The PDK used here is IHP SG13G2 with a modified .lib file: the timing, capacitance and power values were changed, while the .lef, .gds and wire RC files are unchanged. All results below are for the modified .lib, and differ from what the original PDK gives.

**config.mk**
```make
export PLATFORM = ihp-sg13g2
export DESIGN_NAME = homo_result_fifo
export DESIGN_NICKNAME = d
export VERILOG_FILES = /design/src/rtl/homo_result_fifo.sv
export SDC_FILE = /design/constraint.sdc
export NUM_CORES = 1
export LEC_CHECK = 0
export BUFFER_PORTS_ARGS = -buffer_cell sg13g2_buf_4
export CORE_UTILIZATION = 61
export CTS_CLUSTER_SIZE = 5
export DETAILED_ROUTE_END_ITERATION = 12
export HOLD_SLACK_MARGIN = 0.06
export LIB_FILES = /design/modified/sg13g2_stdcell_typ_1p20V_25C.lib
export PLACE_DENSITY = 0.9
export RECOVER_POWER = 50
export SYNTH_ARGS = -nofsm -noshare
export SYNTH_HDL_FRONTEND = slang
export SYNTH_SLANG_ARGS = --single-unit
export TNS_END_PERCENT = 1
```
**constraint.sdc**
```tcl
create_clock -name CLK -period 4.2 [get_ports CLK]
set_clock_uncertainty 0.1 [all_clocks]
set_input_delay 0.21 -clock CLK [delete_from_list [all_inputs] [get_ports CLK]]
set_output_delay 0.21 -clock CLK [all_outputs]
set_load 0.005 [all_outputs]
```
**src/rtl/homo_result_fifo.sv**
```systemverilog
// -----------------------------------------------------------------------------
// homo_result_fifo
//   Downstream sink of the homomorphic evaluation stage. Every in_data word
//   qualified by in_we is captured into a first-word-fall-through FIFO. The
//   RISC-V side drains it through a valid/ready read port. Fill level, a sticky
//   overflow flag and a saturating dropped-word counter let software detect
//   lost shares.
//
// Ports
//   CLK       in   system clock, all state on the rising edge
//   RST       in   asynchronous, active-low reset
//   in_data   in   result word from the homomorphic stage
//   in_we     in   word valid strobe, one word per high cycle
//   clr       in   synchronous flush: empty FIFO, clear overflow and drop_cnt
//   rd_data   out  head-of-FIFO word, 0 while rd_valid=0
//   rd_valid  out  FIFO non-empty
//   rd_ready  in   consumer accepts the head word this cycle
//   level     out  number of stored words, 0..DEPTH
//   full      out  level == DEPTH
//   overflow  out  sticky: a word was dropped since last reset/clr
//   drop_cnt  out  words dropped since last reset/clr, saturates at all-ones
// -----------------------------------------------------------------------------
module homo_result_fifo #(
  parameter int DATA_W = 32,
  parameter int DEPTH  = 16,
  parameter int AW     = 4,
  parameter int DROP_W = 16
) (
  input  logic              CLK,
  input  logic              RST,
  input  logic [DATA_W-1:0] in_data,
  input  logic              in_we,
  input  logic              clr,
  output logic [DATA_W-1:0] rd_data,
  output logic              rd_valid,
  input  logic              rd_ready,
  output logic [AW:0]       level,
  output logic              full,
  output logic              overflow,
  output logic [DROP_W-1:0] drop_cnt
);

  logic [DATA_W-1:0] mem [DEPTH];
  logic [AW-1:0]     wr_ptr;
  logic [AW-1:0]     rd_ptr;
  logic [AW:0]       level_q;
  logic              overflow_q;
  logic [DROP_W-1:0] drop_cnt_q;

  logic push;
  logic pop;
  logic drop;

  // Status comes from registered state only, so in_we never reaches an output
  // combinationally.
  assign rd_valid = (level_q != '0);
  assign full     = (level_q == (AW+1)'(DEPTH));
  assign level    = level_q;
  assign overflow = overflow_q;
  assign drop_cnt = drop_cnt_q;

  // A full FIFO still accepts a word when the head leaves in the same cycle.
  assign pop  = rd_valid & rd_ready;
  assign push = in_we & (~full | pop);
  assign drop = in_we & full & ~pop;

  // First-word-fall-through: the head is read straight out of the array.
  assign rd_data = rd_valid ? mem[rd_ptr] : '0;

  // NOTE: the storage array has no reset branch; stale entries are unreachable
  // because rd_valid gates the read, and leaving it unreset lets it map to RAM.
  always_ff @(posedge CLK) begin
    if (push && !clr) begin
      mem[wr_ptr] <= in_data;
    end
  end

  // NOTE: sequential state uses non-blocking assignments so every register
  // samples the pre-edge values regardless of statement order.
  always_ff @(posedge CLK or negedge RST) begin
    if (!RST) begin
      wr_ptr     <= '0;
      rd_ptr     <= '0;
      level_q    <= '0;
      overflow_q <= 1'b0;
      drop_cnt_q <= '0;
    end else if (clr) begin
      // Flush wins over any same-cycle push, pop or drop.
      wr_ptr     <= '0;
      rd_ptr     <= '0;
      level_q    <= '0;
      overflow_q <= 1'b0;
      drop_cnt_q <= '0;
    end else begin
      if (push) begin
        wr_ptr <= wr_ptr + 1'b1;
      end
      if (pop) begin
        rd_ptr <= rd_ptr + 1'b1;
      end
      if (push && !pop) begin
        level_q <= level_q + 1'b1;
      end else if (pop && !push) begin
        level_q <= level_q - 1'b1;
      end
      if (drop) begin
        overflow_q <= 1'b1;
        if (drop_cnt_q != '1) begin
          drop_cnt_q <= drop_cnt_q + 1'b1;
        end
      end
    end
  end

endmodule

```
**ihp-sg13g2_excerpts/config.mk**
```make
# Excerpt of ihp-sg13g2/config.mk
# The design's config.mk overrides what is set with ?=.
export DONT_USE_CELLS += \
sg13g2_lgcp_1 \
sg13g2_sighold \
sg13g2_slgcp_1 \
sg13g2_dfrbp_2
export MIN_ROUTING_LAYER    ?= Metal2
export MAX_ROUTING_LAYER    ?= Metal5
```
**ihp-sg13g2_excerpts/tech.lef**
```lef
# Excerpt of ihp-sg13g2/lef/sg13g2_tech.lef
LAYER Metal1
  TYPE ROUTING ;
  DIRECTION HORIZONTAL ;
  PITCH 0.42 ;
  WIDTH 0.16 ;
END Metal1
LAYER Metal2
  TYPE ROUTING ;
  DIRECTION VERTICAL ;
  PITCH 0.48 ;
  WIDTH 0.20 ;
END Metal2
LAYER Metal3
  TYPE ROUTING ;
  DIRECTION HORIZONTAL ;
  PITCH 0.42 ;
  WIDTH 0.20 ;
END Metal3
LAYER Metal4
  TYPE ROUTING ;
  DIRECTION VERTICAL ;
  PITCH 0.48 ;
  WIDTH 0.20 ;
END Metal4
LAYER Metal5
  TYPE ROUTING ;
  DIRECTION HORIZONTAL ;
  PITCH 0.42 ;
  WIDTH 0.20 ;
END Metal5
# Excerpt of ihp-sg13g2/lef/sg13g2_stdcell.lef
SITE CoreSite
  CLASS CORE ;
  SIZE 0.48 BY 3.78 ;
END CoreSite
```
**ihp-sg13g2_excerpts/setRC.tcl**
```tcl
# Excerpt of ihp-sg13g2/setRC.tcl
# Resistance in kohm and capacitance in pF, per um of wire. Final timing uses extracted values instead.
set_layer_rc -layer Metal2 -resistance 2.53519E-03 -capacitance 1.69121E-04
set_layer_rc -layer Metal3 -resistance 1.54329E-03 -capacitance 1.82832E-04
set_layer_rc -layer Metal4 -resistance 6.31424E-04 -capacitance 1.66454E-04
set_layer_rc -layer Metal5 -resistance 6.84051E-04 -capacitance 8.57431E-05
set_wire_rc -signal -resistance 2.07259E-03 -capacitance 1.73072E-04
set_wire_rc -clock -resistance 2.48603E-03 -capacitance 1.44812E-04
```
**ihp-sg13g2_excerpts/modified/cells.lib**
```liberty
/* modified .lib (not the original values) */
/* Excerpt of the modified library that the flow read. Cells: for some kinds of gate, the type with
   the most instances after synthesis of run 1. Some cells of the worst setup path after synthesis
   of run 1 are included. Delay tables are given for some arcs of that path, cut to the rows and
   columns near its slews and loads. Of an arc's conditions, only those that set its delay on the
   path are kept. Further tables are examples, with their first few index points only. Other cells,
   attributes and tables are omitted. */
/* /design/modified/sg13g2_stdcell_typ_1p20V_25C.lib (modified) */
library (sg13g2_stdcell_typ_1p20V_25C) {
  delay_model : table_lookup;
  capacitive_load_unit (1,pf);
  leakage_power_unit : "1pW";
  time_unit : "1ns";
  voltage_unit : "1V";
  input_threshold_pct_fall : 50;
  input_threshold_pct_rise : 50;
  nom_voltage : 1.2;
  output_threshold_pct_fall : 50;
  output_threshold_pct_rise : 50;
  slew_lower_threshold_pct_fall : 20;
  slew_lower_threshold_pct_rise : 20;
  slew_upper_threshold_pct_fall : 80;
  slew_upper_threshold_pct_rise : 80;
  power_lut_template (POWER_7x7ds1) {
    variable_1 : input_transition_time;
    variable_2 : total_output_net_capacitance;
  }
  lu_table_template (TIMING_DELAY_7x7ds1) {
    variable_1 : input_net_transition;
    variable_2 : total_output_net_capacitance;
  }
  power_lut_template (passive_POWER_7x1ds1) {
    variable_1 : input_transition_time;
  }
  cell (sg13g2_a21oi_1) {
    area : 9.072;
    cell_leakage_power : 149.965;
    pin (Y) {
      direction : "output";
      function : "!((A1*A2)+B1)";
      max_capacitance : 0.3;
      timing () {
        related_pin : "A1";
        timing_sense : negative_unate;
        timing_type : combinational;
        cell_rise (TIMING_DELAY_7x7ds1) {
          index_1 ("0.0186, 0.0966");
          index_2 ("0.001, 0.0234, 0.039");
          values ( \
            "0.064267, 0.244823, 0.368168", \
            "0.0995275, 0.289292, 0.413218" \
          );
        }
      }
    }
    pin (A1) {
      direction : "input";
      capacitance : 0.00346601;
    }
    pin (A2) {
      direction : "input";
      capacitance : 0.00350691;
    }
    pin (B1) {
      direction : "input";
      capacitance : 0.00331003;
    }
  }
  cell (sg13g2_and2_1) {
    area : 9.072;
    cell_leakage_power : 149.995;
    pin (X) {
      direction : "output";
      function : "(A*B)";
      max_capacitance : 0.3;
      timing () {
        related_pin : "A";
        timing_sense : positive_unate;
        timing_type : combinational;
        cell_rise (TIMING_DELAY_7x7ds1) {
          index_1 ("0.0186, 0.0966");
          index_2 ("0.001, 0.0234, 0.039");
          values ( \
            "0.12265, 0.249902, 0.330752", \
            "0.182201, 0.311253, 0.391963" \
          );
        }
      }
    }
    pin (A) {
      direction : "input";
      capacitance : 0.00305107;
    }
    pin (B) {
      direction : "input";
      capacitance : 0.00304334;
    }
  }
  cell (sg13g2_buf_1) {
    area : 7.2576;
    cell_leakage_power : 194.158;
    pin (X) {
      direction : "output";
      function : "A";
      max_capacitance : 0.3;
      internal_power () {
        related_pin : "A";
        rise_power (POWER_7x7ds1) {
          index_1 ("0.0186, 0.0966, 0.174");
          index_2 ("0.001, 0.0234");
          values ( \
            "0.00320008, 0.00342968", \
            "0.00304811, 0.0032363", \
            "0.00306938, 0.00320744" \
          );
        }
      }
    }
    pin (A) {
      direction : "input";
      capacitance : 0.00224076;
    }
  }
  cell (sg13g2_buf_4) {
    area : 14.5152;
    pin (X) {
      direction : "output";
      function : "A";
      max_capacitance : 1.2;
      timing () {
        related_pin : "A";
        timing_sense : positive_unate;
        timing_type : combinational;
        cell_fall (TIMING_DELAY_7x7ds1) {
          index_1 ("0.0186, 0.0966");
          index_2 ("0.001, 0.0936, 0.156");
          values ( \
            "0.120518, 0.244427, 0.312774", \
            "0.192701, 0.318556, 0.387206" \
          );
        }
      }
    }
    pin (A) {
      direction : "input";
      capacitance : 0.00366513;
    }
  }
  cell (sg13g2_buf_8) {
    area : 23.5872;
    pin (X) {
      direction : "output";
      function : "A";
      max_capacitance : 2.4;
      timing () {
        related_pin : "A";
        timing_sense : positive_unate;
        timing_type : combinational;
        cell_fall (TIMING_DELAY_7x7ds1) {
          index_1 ("0.0186, 0.0966");
          index_2 ("0.001, 0.1872");
          values ( \
            "0.121669, 0.248167", \
            "0.193382, 0.322215" \
          );
        }
      }
    }
    pin (A) {
      direction : "input";
      capacitance : 0.00848012;
    }
  }
  cell (sg13g2_dfrbpq_1) {
    area : 48.9888;
    cell_leakage_power : 913.824;
    pin (Q) {
      direction : "output";
      function : "IQ";
      max_capacitance : 0.3;
      timing () {
        related_pin : "CLK";
        timing_sense : non_unate;
        timing_type : rising_edge;
        cell_fall (TIMING_DELAY_7x7ds1) {
          index_1 ("0.0186, 0.0966, 0.174");
          index_2 ("0.001, 0.0234");
          values ( \
            "0.195942, 0.26558", \
            "0.243705, 0.313503", \
            "0.275815, 0.345576" \
          );
        }
      }
    }
    pin (CLK) {
      direction : "input";
      capacitance : 0.00310204;
      internal_power () {
        rise_power (passive_POWER_7x1ds1) {
          index_1 ("0.0186, 0.0966");
          values ( \
            "0.00618621, 0.00596988" \
          );
        }
      }
    }
    pin (D) {
      direction : "input";
      capacitance : 0.00158997;
    }
    pin (RESET_B) {
      direction : "input";
      capacitance : 0.00569706;
    }
    ff (IQ,IQN) {
      clear : "RESET_B'";
      clocked_on : "CLK";
      next_state : "D";
    }
  }
  cell (sg13g2_inv_1) {
    area : 5.4432;
    cell_leakage_power : 93.8748;
    pin (Y) {
      direction : "output";
      function : "!(A)";
      max_capacitance : 0.3;
      timing () {
        related_pin : "A";
        timing_sense : negative_unate;
        timing_type : combinational;
        cell_rise (TIMING_DELAY_7x7ds1) {
          index_1 ("0.0186, 0.0966, 0.174");
          index_2 ("0.001, 0.0234");
          values ( \
            "0.0259115, 0.10697", \
            "0.0501901, 0.160498", \
            "0.0623187, 0.202898" \
          );
        }
      }
    }
    pin (A) {
      direction : "input";
      capacitance : 0.00272408;
    }
  }
  cell (sg13g2_mux2_1) {
    area : 18.144;
    cell_leakage_power : 317.777;
    pin (X) {
      direction : "output";
      function : "(!S*A0)+(S*A1)";
      max_capacitance : 0.3;
      timing () {
        related_pin : "S";
        timing_sense : negative_unate;
        timing_type : combinational;
        when : "(A0 * !A1)";
        cell_rise (TIMING_DELAY_7x7ds1) {
          index_1 ("0.0186, 0.0966");
          index_2 ("0.001, 0.0234, 0.039");
          values ( \
            "0.189522, 0.303079, 0.374719", \
            "0.244135, 0.357863, 0.429526" \
          );
        }
      }
      internal_power () {
        related_pin : "S";
        rise_power (POWER_7x7ds1) {
          index_1 ("0.0186, 0.0966, 0.174");
          index_2 ("0.001, 0.0234");
          values ( \
            "0.00835063, 0.00870078", \
            "0.0082666, 0.00859899", \
            "0.00823789, 0.00850515" \
          );
        }
      }
    }
    pin (A0) {
      direction : "input";
      capacitance : 0.00289177;
    }
    pin (A1) {
      direction : "input";
      capacitance : 0.00299999;
    }
    pin (S) {
      direction : "input";
      capacitance : 0.00525232;
    }
  }
  cell (sg13g2_nand2_1) {
    area : 7.2576;
    cell_leakage_power : 102.369;
    pin (Y) {
      direction : "output";
      function : "!(A*B)";
      max_capacitance : 0.3;
      timing () {
        related_pin : "A";
        timing_sense : negative_unate;
        timing_type : combinational;
        cell_rise (TIMING_DELAY_7x7ds1) {
          index_1 ("0.0186, 0.0966, 0.174");
          index_2 ("0.001, 0.0234, 0.039");
          values ( \
            "0.0293062, 0.11205, 0.167824", \
            "0.0563802, 0.167072, 0.224835", \
            "0.0698913, 0.210667, 0.27533" \
          );
        }
      }
    }
    pin (A) {
      direction : "input";
      capacitance : 0.00300137;
    }
    pin (B) {
      direction : "input";
      capacitance : 0.00309724;
    }
  }
  cell (sg13g2_nor2_1) {
    area : 7.2576;
    cell_leakage_power : 177.456;
    pin (Y) {
      direction : "output";
      function : "!(A+B)";
      max_capacitance : 0.3;
    }
    pin (A) {
      direction : "input";
      capacitance : 0.00340556;
    }
    pin (B) {
      direction : "input";
      capacitance : 0.00326935;
    }
  }
  cell (sg13g2_nor4_1) {
    area : 10.8864;
    pin (Y) {
      direction : "output";
      function : "!(A+B+C+D)";
      max_capacitance : 0.3;
      timing () {
        related_pin : "C";
        timing_sense : negative_unate;
        timing_type : combinational;
        cell_fall (TIMING_DELAY_7x7ds1) {
          index_1 ("0.0186, 0.0966, 0.174");
          index_2 ("0.001, 0.0234");
          values ( \
            "0.0321275, 0.0886221", \
            "0.0651031, 0.140621", \
            "0.0838839, 0.180435" \
          );
        }
      }
    }
    pin (A) {
      direction : "input";
      capacitance : 0.00334516;
    }
    pin (B) {
      direction : "input";
      capacitance : 0.00336336;
    }
    pin (C) {
      direction : "input";
      capacitance : 0.00332901;
    }
    pin (D) {
      direction : "input";
      capacitance : 0.0031725;
    }
  }
  cell (sg13g2_o21ai_1) {
    area : 9.072;
    cell_leakage_power : 143.103;
    pin (Y) {
      direction : "output";
      function : "!((A1+A2)*B1)";
      max_capacitance : 0.3;
      timing () {
        related_pin : "A1";
        timing_sense : negative_unate;
        timing_type : combinational;
        cell_rise (TIMING_DELAY_7x7ds1) {
          index_1 ("0.0186, 0.0966, 0.174");
          index_2 ("0.001, 0.0234");
          values ( \
            "0.0828835, 0.277297", \
            "0.118232, 0.31748", \
            "0.141216, 0.351869" \
          );
        }
      }
    }
    pin (A1) {
      direction : "input";
      capacitance : 0.00428187;
    }
    pin (A2) {
      direction : "input";
      capacitance : 0.00424256;
    }
    pin (B1) {
      direction : "input";
      capacitance : 0.00407623;
    }
  }
  cell (sg13g2_or3_1) {
    area : 12.7008;
    cell_leakage_power : 275.546;
    pin (X) {
      direction : "output";
      function : "(A+B+C)";
      max_capacitance : 0.3;
    }
    pin (A) {
      direction : "input";
      capacitance : 0.00285365;
    }
    pin (B) {
      direction : "input";
      capacitance : 0.00278039;
    }
    pin (C) {
      direction : "input";
      capacitance : 0.00264339;
    }
  }
  cell (sg13g2_or4_1) {
    area : 14.5152;
    pin (X) {
      direction : "output";
      function : "(A+B+C+D)";
      max_capacitance : 0.3;
      timing () {
        related_pin : "A";
        timing_sense : positive_unate;
        timing_type : combinational;
        cell_fall (TIMING_DELAY_7x7ds1) {
          index_1 ("0.0186, 0.0966");
          index_2 ("0.001, 0.0234");
          values ( \
            "0.307436, 0.450932", \
            "0.350641, 0.494102" \
          );
        }
      }
    }
    pin (A) {
      direction : "input";
      capacitance : 0.00284664;
    }
    pin (B) {
      direction : "input";
      capacitance : 0.00274687;
    }
    pin (C) {
      direction : "input";
      capacitance : 0.00271083;
    }
    pin (D) {
      direction : "input";
      capacitance : 0.00262052;
    }
  }
  cell (sg13g2_tiehi) {
    area : 7.2576;
    cell_leakage_power : 124.842;
    pin (L_HI) {
      direction : "output";
      function : "1";
    }
  }
  cell (sg13g2_xnor2_1) {
    area : 14.5152;
    cell_leakage_power : 303.837;
    pin (Y) {
      direction : "output";
      function : "!(A^B)";
      max_capacitance : 0.3;
      timing () {
        related_pin : "A";
        timing_sense : non_unate;
        timing_type : combinational;
        cell_rise (TIMING_DELAY_7x7ds1) {
          index_1 ("0.0186, 0.0966, 0.174");
          index_2 ("0.001, 0.0234");
          values ( \
            "0.0641874, 0.21997", \
            "0.0966866, 0.257928", \
            "0.116876, 0.290713" \
          );
        }
      }
    }
    pin (A) {
      direction : "input";
      capacitance : 0.00618397;
    }
    pin (B) {
      direction : "input";
      capacitance : 0.00559714;
    }
  }
}
```
Results with the modified .lib:
Word-level counts from Yosys, hierarchy flattened
Memory sizes are Yosys's and may differ from the RTL's.
Cells that the tools add are included.
Word-level totals
  output and inout bits: 56
  memories: 1
  bits in registers: 30
  input bits: 37
  memory bits (writable): 512
  word-level logic and storage cells: 48
Memory list
  mem: words 16, bits a word 32, read ports 1, clocked after memory_dff 0, write ports 1, line 43  | logic [DATA_W-1:0] mem [DEPTH];
Operators by class
  equality and inequality tests: 2
  mux-type cells: 15
  reductions and logical operators: 13
  bitwise gates (word level): 7
  add/sub/neg operators: 5
Operators with widths (count)
  16-bit 2-to-1 mux: 3
  32-bit 2-to-1 mux: 1
  16-bit by 1-bit adder with 16-bit output (second input constant): 1
  4-bit 2-to-1 mux: 4
  16-bit inequality test (second input constant): 1
  5-bit 2-to-1 mux: 3
  4-bit by 1-bit adder with 4-bit output (second input constant): 2
  2-bit nonzero test: 4
  5-bit by 1-bit adder with 5-bit output (second input constant): 1
  5-bit equality test (second input constant): 1
  5-bit nonzero test: 1
  5-bit by 1-bit subtractor with 5-bit output (second input constant): 1
  1-bit bitwise AND: 4
  1-bit 2-to-1 mux: 4
  1-bit logical AND: 3
  1-bit logical NOT: 3
  3-bit nonzero test: 1
  1-bit inverter: 2
  2-bit AND reduction: 1
  1-bit OR: 1

Logic depth before layout (Yosys ltp)
Gate-level depths: netlist of run 1.
  depth after elaboration: 9
  mapped depth: 9
  mapped depth without buffers: 4

Least setup slack after synthesis of run 1
No wires, ideal clock.
  kind: register -> register
  start: register level_q[0], in the netlist level[0]
  end: memory mem[0][10]
  data required time: 3.935 ns
  cell stages (with the launch flop): 10
  arrival time: 2.121 ns
  buffers on the path: 5
  clock period less this slack: 2.385 ns
  slack: 1.815 ns
  setup time: 0.165 ns
  cell sequence: dfrbpq_1 buf_16 or4_1 buf_4 nor3_2 buf_4 nor4_1 buf_4 buf_8 mux2_1
Between the ends
  cells in the longest elaborated chain, start to end: 7
  elaborated cells on any way between the ends: 9
  those cells by class: eq/ne (1); mux (2); bitwise (4); reduce/logical (2)
Ends and longest elaborated chain
  start: declaration: line 46  | logic [AW:0] level_q;
  start signal: assignment: line 102  | level_q <= level_q + 1'b1;
  start signal: assignment: line 104  | level_q <= level_q - 1'b1;
  5-bit nonzero test / 5-bit equality test (equally long branches): line 56, 57
  1-bit bitwise AND / 1-bit inverter (equally long branches): line 63, 64
  1-bit OR *: line 64  | assign push = in_we & (~full | pop);
  1-bit bitwise AND *: line 64
  1-bit logical AND *: line 73  | if (push && !clr) begin
  1-bit 2-to-1 mux *: line 73
  1-bit 2-to-1 mux (implied by the code) *: line 74  | mem[wr_ptr] <= in_data;
  end: declaration: line 43
Mark *: on every way between the ends. The rest lies on a longest branch, timed or not.

Worst setup path after layout of run 1
  start: register rd_ptr[3]
  end: output port rd_data[25]
Between the ends
  cells in the longest elaborated chain, start to end: 2
Ends and longest elaborated chain
  start: declaration: line 45  | logic [AW-1:0] rd_ptr;
  start signal: assignment: line 99  | rd_ptr <= rd_ptr + 1'b1;
  memory 16 x 32 bit
  32-bit 2-to-1 mux: line 68  | assign rd_data = rd_valid ? mem[rd_ptr] : '0;
  end: declaration: line 34  | output logic [DATA_W-1:0] rd_data,
No other way between the ends.

Cells and area after synthesis of run 1, for the excerpt's cell types
Cells by type
  dfrbpq_1: count 542, total area 26551.9 um2
  mux2_1: count 522, total area 9471.2 um2
  buf_1: count 117, total area 849.1 um2
  a21oi_1: count 50, total area 453.6 um2
  buf_8: count 47, total area 1108.6 um2
  o21ai_1: count 47, total area 426.4 um2
  and2_1: count 37, total area 335.7 um2
  nor2_1: count 21, total area 152.4 um2
  buf_4: count 17, total area 246.8 um2
  nand2_1: count 14, total area 101.6 um2
  nor4_1: count 12, total area 130.6 um2
  inv_1: count 10, total area 54.4 um2
  or3_1: count 5, total area 63.5 um2
  or4_1: count 3, total area 43.5 um2
  xnor2_1: count 3, total area 43.5 um2
  tiehi: count 1, total area 7.3 um2
  types not in the excerpt (18): count 274, total area 6710.2 um2
  total: count 1722, total area 46750.4 um2

Worst setup path after synthesis of run 1, arc by arc
No wires, ideal clock.
Launch
  kind: register -> register
  launch clock arrival: 0.0000 ns
Arcs
  dfrbpq_1: timing arc CLK -> Q, edge in and out rise -> fall, input slew 0.0000 ns, fanout 2, output load 0.0216 pF, arc delay 0.2486 ns
  buf_16: timing arc A -> X, edge in and out fall -> fall, input slew 0.0934 ns, fanout 9, output load 0.0312 pF, arc delay 0.2009 ns
  or4_1: timing arc A -> X, edge in and out fall -> fall, input slew 0.0469 ns, fanout 1, output load 0.0035 pF, arc delay 0.3392 ns
  buf_4: timing arc A -> X, edge in and out fall -> fall, input slew 0.0722 ns, fanout 8, output load 0.0296 pF, arc delay 0.2088 ns
  nor3_2: timing arc C -> Y, edge in and out fall -> rise, input slew 0.0747 ns, fanout 2, output load 0.0072 pF, arc delay 0.1006 ns
  buf_4: timing arc A -> X, edge in and out rise -> rise, input slew 0.0992 ns, fanout 10, output load 0.0356 pF, arc delay 0.2746 ns
  nor4_1: timing arc C -> Y, edge in and out rise -> fall, input slew 0.1052 ns, fanout 1, output load 0.0035 pF, arc delay 0.0759 ns
  buf_4: timing arc A -> X, edge in and out fall -> fall, input slew 0.0829 ns, fanout 5, output load 0.0354 pF, arc delay 0.2267 ns
  buf_8: timing arc A -> X, edge in and out fall -> fall, input slew 0.0832 ns, fanout 10, output load 0.0520 pF, arc delay 0.2163 ns
  mux2_1: timing arc S -> X, edge in and out fall -> rise, input slew 0.0708 ns, fanout 1, output load 0.0016 pF, arc delay 0.2290 ns
End of the path
  arrival time: 2.1206 ns
  data required time: 3.9355 ns
  slack: 1.8148 ns

Results with the modified .lib:
==> results of run 1 <==
==> report_power, final <==
| group | internal [mW] | switching (mW) |
|---|---|---|
| Combinational | 0.585 | 0.608 |
| Clock | 2.48 | 2.01 |
| Sequential | 4.13 | 0.164 |
| Total | 7.20 | 2.78 |
==> state kept, by name, summed over array words and instances (netlist names) <==
name and flops:
wr_ptr 4, overflow 1, level 5, drop_cnt 16
rd_ptr 4, mem 512
==> repair_timing <==
action,in CTS,in global routing
gates resized for setup,12,28
gates cloned,0,0
hold endpoints to repair,349,0
endpoints found under the setup margin,25,30
hold buffers,37,0
==> routing by layer <==
metal / wire (um) / part of all wire, % / GRT usage [%]
Metal5: 124 / 0.11 / 0.0351
Metal4: 8450 / 7.7 / 1.50
Metal3: 42400 / 39 / 19.7
Metal2: 58700 / 54 / 38.5
==> layout make-up <==
type | instances | area share, %
clock inverters | 1 | 0.0190
multi-input cells | 947 | 30.1
inverters | 10 | 0.0948
repair buffers | 370 | 6.94
tie cells | 512 | 6.47
flip-flops and latches | 542 | 46.3
clock buffers | 129 | 10.2
==> worst max-delay path by stage <==
stage,startpoint,endpoint,slack [ns],cells after the start
final,rd_ptr[3],rd_data[25],0.16,8
after global routing,rd_ptr[0],rd_data[7],-0.07,6
after CTS,rd_ptr[2],rd_data[12],0.004,7
after detailed placement,level[4],mem[11][5],0.80,6
after global placement,level[2],mem[2][16],0.92,7
after floorplan,level[0],mem[0][10],1.81,9
==> placed cells by master (no fill, tap or decap), types with 13 or more instances in the layout <==
master         count
a21oi_1           48
a22oi_1           33
and2_1            37
buf_1            182
buf_16           128
buf_2             40
buf_4             80
dfrbpq_1         542
dlygate4sd2_1     22
dlygate4sd3_1     37
mux2_1           522
mux4_1           128
nand2_1           14
nor2_1            21
nor2b_1           13
o21ai_1           47
tiehi            512
==> per-stage QoR <==
stage               total power, mW  hold slack [ns]  setup slack, ns  utilization (%)  instances
floorplan                      5.08            0.233             1.81                -       2233
global placement               5.36            0.290            0.919             67.5       2344
detailed placement             5.40            0.308            0.796             67.5       2344
CTS                            9.80            0.185          0.00431             76.2       2511
global route                   10.2            0.240          -0.0700             76.3       2511
finish                         9.98            0.303            0.156             76.3       2511
==> worst max-delay path, delay by kind of cell, from the launching register on <==
kind / cells / cell delay, ns
compound gates: 2 / 0.39
buf+inv: 4 / 1.50
flops: 1 / 0.36
mux: 1 / 0.27
simple gates: 1 / 0.28
==> cell families after synthesis <==
kind of cell,after synthesis,synth area share [%]
muxes,650,30.7
DFF,542,56.8
buffers and inverters,232,6.33
xor gates and xnor gates,3,0.0931
other,1,0.0155
AOI/OAI and AO/OA,132,2.71
and+or+nand+nor,162,3.37
==> impl_results.md, run 1 <==
- R2R Setup Slk: approximately 0.35 ns
- Die Height: a little over 300 um
- Clock transition at the registers of the reported paths: ~0.05 ns
- Worst VDD drop: approximately 6 mV
- NumNets Final: roughly 2500
- Longest Clk Path Bufs: 3
- R2R Path Start: level[2]
- Ys Warns: 1
- Maximum clock frequency: about 0.25 GHz
- Seq. cell area: ~27000 sq um
- GR Util All Layers: ~14%
- Grt total ovfl: 0
- CTS root buffer: buf_8
- Fin crit period: ~4 ns
- Cell taking the most area after synthesis: dfrbpq_1
- # clock sinks: around 540
- Status: finished, violations left
- Setup TNS: 0 ns
- CP endpoint kind: output port
- Core area: between 70000 and 80000 sq um
- Count leader, synth: dfrbpq_1
- Netlist cell types: 34
- First-pass GRT wire length: between 150000 and 200000 um
- Hold path endpoint: mem[0][24]
- DR pass1 iterations: 5
- TAP cells: 0
- Drt drc: 0
- Critical-path cell list: buf_4, buf_1, buf_4, mux4_1, and2_1, a21oi_1, o21ai_1, buf_4
- Vias per cell: 7.15
- Total CTS buffers: between 100 and 150
- Multi-input gate area: 17300 sq um
- Post-synthesis sequential area ratio: 56.8%
- # fillers: ~2400
- Hold Path Cell Cnt: 3
- Post-route cell area: roughly 57000 sq um
- Netlist Area Pre-Place: 46800 sq um
- Crit Path Class: register to output port
- Vias after detailed routing: ~18000
- Final ANT Viol Nets: 0
- Hold WC Path Type: primary input to register
- Largest net degree at the start of global routing: 17
- Critical Path AT: between 3 and 4 ns
- Crit-path most repeated cell: buf_4
- CP peak stage delay: 0.42 ns
- Layout Area Growth over Synthesis: 22.8%
- Hold Vio Cnt, Final: 0
- CP max FO: 8
- I/O pins: 93
- ANT cells: 0
- Dpl hpwl: around 63000 um
- Top cells by count, synth: dfrbpq_1, mux2_1, mux4_1, buf_1, a21oi_1
- Worst R2R Path Depth: 6
- Slew HR: 61.7%
- Max-fanout violation count: 1
- Final setup viols: 0
- Synth top area share: between 50% and 60%
- Final slew viol count: 0
- Max-capacitance violation count: 0
- Die Span X: around 310 um
- Number of port buffers: ~90
- Die footprint: between 90000 and 100000 sq um
- Row cnt: a little over 70
- Static leakage: around 3200 nW
- CP Data Required Time: a little under 4 ns
- Number of H-tree levels: 4
- Vias in the first global route: around 18000
- Reg-to-Reg End: mem[11][6]
- Unrepaired setup endpoints after global routing: yes
- Critical-path top delay cell: buf_4
- Effective utilization at floorplan: a little over 60%
- Crit path launch type: register
- Most used flip-flop cell after synthesis: dfrbpq_1
- Setup bufs post-CTS: 0
- Post-Syn Instances: around 1700
- DRT Wirelength: 110000 um
- Tcrit/Tclk final: a little over nine tenths
- Initial antenna violation count: 0
- CTS tree: done
- Failing checks: fanout limit
- Later-pin clock latency in the skew report: about 0.94 ns
- DRT iter0 DRCs: about 1600
- Flop and latch count out of synthesis: 542
- Fraction of layout cells with a size suffix above 1: around a tenth
- Top post-synthesis cells by area: dfrbpq_1, mux2_1, mux4_1
- Power density over the cells: 174 nW/um^2
- Routed len/inst: roughly 44 um
- Placed inst area: ~51000 sq um
- Gpl congestion: 0.475
- Least-Margin Pin Slew: a little under 1 ns
- Avg Inst Size Synth: roughly 27 sq um
- Worst hold start: in_data[24]
Note: power is estimated with default switching activity, not from simulation.
==> run 2, diff against run 1 <==
- BUFFER_PORTS_ARGS: -buffer_cell sg13g2_buf_4 -> not set
- DONT_BUFFER_PORTS: not set -> 1
- PLACE_DENSITY: 0.9 -> 0.89
Results with the modified .lib:
==> impl_results.md, run 2 (synthesis results as in run 1) <==
- Critical Path AT: 4.63 ns
- Hold Path Cell Cnt: 2
- Crit path launch type: register
- CP Data Required Time: around 4.8 ns
- Layout Area Growth over Synthesis: 19.8%
- Max-fanout violation count: 1
- GR Util Metal3: 17.5%
- Reg with most FFs: mem
- Failing checks: fanout limit
- Worst VDD drop: between 4 and 5 mV
- Fin crit period: approximately 4.0 ns
- Slew HR: between 50% and 60%
- Maximum clock frequency: 0.251 GHz
- CTS root buffer: buf_8
- Crit Path Class: register to register
- CP endpoint kind: register
- Tcrit/Tclk final: 94.9%
- Clk network pwr share: roughly 45%
- Clock transition at the registers of the reported paths: about 0.050 ns
- DR pass1 iterations: 4
- Top Usage Layer GRT: Metal2
- Total CTS buffers: 126
- Later-pin clock latency in the skew report: roughly 0.92 ns
- Least-Margin Pin Slew: approximately 1.2 ns
- Die footprint: 97200 sq um
- CTS tree: done
- Largest net degree at the start of global routing: between 40 and 50
- Dpl cells: 2180
- Fraction of layout cells with a size suffix above 1: around 6.8%
- Final WS setup: ~0.21 ns
- Final ANT Viol Nets: 0
- Net load switching power: roughly 2.6 mW
- Grt total ovfl: 0
- Fin util: between 70 and 80%
- Setup bufs post-CTS: 0
- Fin cells: ~2400
- Sw frac: between 20% and 30%
- Vias after detailed routing: between 15000 and 20000
- Die Span X: about 310 um
- # clock sinks: about 540
- Unrepaired setup endpoints after global routing: no
- GR Layer Usage Metal2: 30.8%
- Drt drc: 0
- Power density over the cells: 173 nW/um^2
- CP max FO: 8
- Number of H-tree levels: 4
- Longest Clk Path Bufs: 3
- Number of port buffers: 0
- Cell-internal power: ~7.1 mW
- Dpl hpwl: slightly below 60000 um
- Worst setup startpoint: level[1]
- Die Height: around 310 um
- GR Util All Layers: between 10% and 20%
- Hold Vio Cnt, Final: 0
- Final slew viol count: 0
- Tot Pwr: around 9.7 mW
- Hold WC Path Type: primary input to register
- NumNets Final: approximately 2500
- Seq pwr share: 44.1%
- I/O pins: just over 90
- TAP cells: 0
- Setup TNS: 0 ns
- Comb pwr share: between 10% and 20%
- GR Util Metal4: 0.283%
- Initial antenna violation count: 0
- Final setup viols: 0
- Core area: 75200 sq um
- Most common cell after layout, fill and taps aside: dfrbpq_1
- R2R Path Start: level[1]
- ANT cells: 0
- Status: finished, violations left
- Gpl congestion: ~0.47
- DRT iter0 DRCs: around 1100
- Routed len/inst: between 30 and 40 um
- Row cnt: 72
- DRT Wirelength: a little over 90000 um
- First-pass GRT wire length: between 100000 and 150000 um
- Vias in the first global route: 16600
- Max-capacitance violation count: 0
- Max reg flops: around 510
- Worst R2R Path Depth: 7
- Vias per cell: between 6 and 7
- Effective utilization at floorplan: 62.1%
- Worst hold start: in_data[6]
- Pre-CTS WS: ~0.7 ns
- Most frequent cells in the layout: dfrbpq_1, mux2_1, tiehi, buf_1
- Static leakage: about 3300 nW
run 2: layout make-up:
| class | count | area, sq um |
|---|---|---|
| repair buffers | 291 | 2610 |
| inverters | 10 | 54.4 |
| tie cells | 512 | 3720 |
| fillers | 2552 | 19200 |
| clock inverters | 1 | 10.9 |
| flip-flops and latches | 542 | 26600 |
| multi-input cells | 947 | 17200 |
| clock buffers | 129 | 5830 |
run 2: worst paths after layout:
path                                   end  slack, ns
worst min-delay path            mem[14][6]       0.17
worst min register to register    overflow       0.35
min in group asynchronous         level[4]       0.24
max in group asynchronous         level[2]       2.44
worst max register to register  mem[9][17]       0.21
worst max-delay path            mem[9][17]       0.21
run 2: what timing repair did:
item / in CTS / in global routing
gates resized for setup: 0 / 11
endpoints found under the hold margin: 572 / 0
endpoints found under the setup margin: 0 / 19
hold buffers: 37 / 0
run 2: power groups by stage:
stage          sequential, mW  combinational [mW]  clock, mW
2_1_floorplan            4.27               0.807          0
3_3_place_gp             4.31               0.903          0
3_5_place_dp             4.33               0.924          0
4_1_cts                  4.28                1.02       4.37
5_1_grt                  4.30                1.13       4.58
6_report                 4.28                1.05       4.37
run 2: critical path, cell delays in order, from the launching register on:
cell	delay [ns]
dfrbpq_1	0.33
nor4_2	0.51
nand3b_1	0.42
buf_1	0.41
and4_1	0.65
buf_1	0.60
buf_2	0.47
mux2_1	0.31
run 2: routing by layer:
metal	routed length [um]	share of wire [%]
Metal4	3250	3.5
Metal5	88	0.095
Metal3	37900	41
Metal2	51100	55
run 2: per-stage QoR:
| step | hold slack [ns] | instance area [sq um] |
|---|---|---|
| after CTS | 0.344 | 55600 |
| after global routing | 0.0871 | 56000 |
| after global placement | 0.203 | 49100 |
| after detailed placement | 0.212 | 49100 |
| after floorplan | 0.233 | 50500 |
| final | 0.166 | 56000 |
==> run 3, diff against run 2 <==
- ABC_AREA: not set -> 1
Results with the modified .lib:
==> impl_results.md, run 3 <==
- Status: finished, violations left
- Failing checks: fanout limit
- Cell-internal power: ~7.6 mW
- DR pass1 iterations: 6
- Final ANT Viol Nets: 0
- CP peak stage delay: between 0.4 and 0.5 ns
- Mux contribution to synthesized area: 2.28%
- Most frequent cells in the layout: dfrbpq_1, tiehi, nor2_1, a21oi_1, buf_1
- Reg with most FFs: mem
- Avg Inst Size Synth: 16.8 sq um
- GR Util All Layers: between 15 and 20%
- Pre-CTS WS: ~0.55 ns
- Vias after detailed routing: 26800
- Post-Syn Instances: roughly 2800
- Critical Path AT: between 3 and 4 ns
- Final setup viols: 0
- Netlist Area Pre-Place: approximately 47000 sq um
- Largest family of logic cells by synthesized area: compound AO/OA/AOI/OAI gates
- Slew HR: 67.3%
- Top post-synthesis cells by area: dfrbpq_1, a21oi_1, nor2_1
- ANT cells: 0
- Compound-cell area share of the yosys netlist: between 10% and 20%
- Fraction of layout cells with a size suffix above 1: under 10%
- Hold Vio Cnt, Final: 0
- Vias in the first global route: 24800
- Max-fanout violation count: 1
- Static leakage: about 3200 nW
- First-pass GRT wire length: a little under 200000 um
- Critical-path top delay cell: buf_1
- Maximum clock frequency: 0.239 GHz
- Synth top area share: a little under three fifths
- Gpl congestion: approximately 0.48
- Comb pwr share: 18.7%
- CP Data Required Time: roughly 4 ns
- CTS root buffer: buf_8
- Vias per cell: 7.52
- Core area: between 70000 and 80000 sq um
- CTS tree: done
- NumNets Final: 3598
- Sw frac: a little over a third
- Die Span X: between 300 and 400 um
- Die footprint: 97500 sq um
- Total CTS buffers: 126
- Grt total ovfl: 0
- Die Height: approximately 310 um
- Crit Path Class: register to output port
- Max reg flops: between 500 and 600
- Net load switching power: approximately 4 mW
- Tcrit/Tclk final: between 90% and 100%
- DRT iter0 DRCs: between 3000 and 4000
- Routed len/inst: 39.0 um
- CP max FO: 8
- # clock sinks: 542
- Clk network pwr share: about two fifths
- Post-synthesis sequential area ratio: approximately 57%
- Largest net degree at the start of global routing: 31
- Max-capacitance violation count: 0
- Number of port buffers: 0
- Simple-gate area share of the yosys netlist: 16.2%
- Number of H-tree levels: 4
- Xor/xnor share of the synthesized area: less than 1%
- Critical path buffer and inverter count: 4
- Hold WC Path Type: primary input to register
- Critical-path cell list: inv_2, nor2_2, inv_2, buf_1, buf_1, nor2b_1, nor3_1, a221oi_1, nor2_1, nor2_1
- Setup TNS: 0 ns
- Netlist cell types: 31
- Clock transition at the registers of the reported paths: around 0.050 ns
- Seq pwr share: a little over two fifths
- Effective utilization at floorplan: just over 60%
- Fin crit period: about 4.2 ns
- Initial antenna violation count: 0
- Final slew viol count: 0
- DRT Wirelength: about 140000 um
- Flop and latch count out of synthesis: between 500 and 600
- Layout Area Growth over Synthesis: 22.3%
- I/O pins: between 90 and 100
- Most common cell after layout, fill and taps aside: dfrbpq_1
- TAP cells: 0
- DR WL Metal4: 26200 um
- Most used flip-flop cell after synthesis: dfrbpq_1
- Metal3 routed WL: 51900 um
- Drt drc: 0
- Later-pin clock latency in the skew report: ~0.94 ns
- Dpl hpwl: between 70000 and 80000 um
- Longest Clk Path Bufs: 3
- Cell taking the most area after synthesis: dfrbpq_1
- Power density over the cells: 203 nW/um^2
- DRT Metal2 WL: ~60000 um
- Row cnt: 72
- Least-Margin Pin Slew: between 0.8 and 0.9 ns
- CP endpoint kind: output port
- Top cells by count, synth: dfrbpq_1, nor2_1, a21oi_1, o21ai_1, nand2_1
- Ys Warns: 1
- Final WS setup: just over 0.02 ns
- Worst VDD drop: a little under 4 mV
- Unrepaired setup endpoints after global routing: yes
- CP delay by family, top: buffers and inverters
- Crit path launch type: register
- Count leader, synth: dfrbpq_1
==> run 3: cell count changes after synthesis, sizes merged, moves of 135 or more <==
cell,change
inv,+135
o21ai,+137
a21oi,+445
nand2,+167
nor2,+501
mux2,-463
==> run 3: cells by family (layout without fill, tap and decap cells) <==
group,Yosys count,in the layout
buf+inv,412,676
compound gates,822,822
flops,542,542
other cells,1,512
simple gates,951,951
xor+xnor,1,1
mux,59,59
==> run 3: worst min-delay path, stage by stage <==
cell and delay [ns]:
dlygate4sd3_1 0.75, nand2_1 0.10, o21ai_1 0.07
==> run 3: layout make-up <==
cell class | instances | area [sq um]
flip-flops and latches | 542 | 26600
fillers | 2582 | 18000
multi-input cells | 1833 | 16800
clock buffers | 129 | 5830
tie cells | 512 | 3720
repair buffers | 401 | 3640
inverters | 145 | 798
clock inverters | 1 | 10.9
==> run 3: per-stage QoR <==
stage	total power, mW	cell area, sq um	cells	hold slack (ns)	utilization (%)
floorplan	6.10	50600	3299	0.233	-
finish	11.7	57300	3563	0.133	76.1
global route	12.0	57300	3563	0.0774	76.1
global placement	6.63	50800	3383	0.207	67.4
detailed placement	6.76	50800	3383	0.210	67.4
CTS	11.3	57400	3554	0.0739	76.1
==> run 3: worst paths after layout <==
check | cells after the start | endpoint | from | slack, ns
worst max-delay path | 10 | rd_data[16] | rd_ptr[0] | 0.02
worst min-delay path | 3 | mem[7][11] | in_data[11] | 0.13
max in group asynchronous | 4 | level[1] | RST | 2.26
worst max register to register | 13 | mem[15][31] | level[0] | 0.09
worst min register to register | 2 | mem[2][15] | mem[2][15] | 0.30
min in group asynchronous | 2 | level[3] | RST | 0.40
==> run 3: metal layers <==
layer / GRT usage, % / part of all wire, % / up-vias
Metal1: - / - / 10900
Metal2: 42.9 / 43 / 12500
Metal3: 23.4 / 37 / 3258
Metal4: 5.54 / 19 / 170
Metal5: 0.133 / 0.88 / -
==> run 3: timing repair <==
action | in CTS | in global routing
endpoints found under the setup margin | 28 | 31
gates resized for setup | 27 | 39
hold endpoints to repair | 545 | 0
hold buffers | 41 | 0
setup buffers | 0 | 0
==> run 3: power by group through the flow <==
stage	registers [mW]	clock network (mW)	logic [mW]
2_1_floorplan	4.79	0	1.31
3_3_place_gp	4.89	0	1.74
3_5_place_dp	4.93	0	1.84
4_1_cts	4.91	4.40	2.01
5_1_grt	4.99	4.67	2.36
6_report	4.95	4.53	2.18
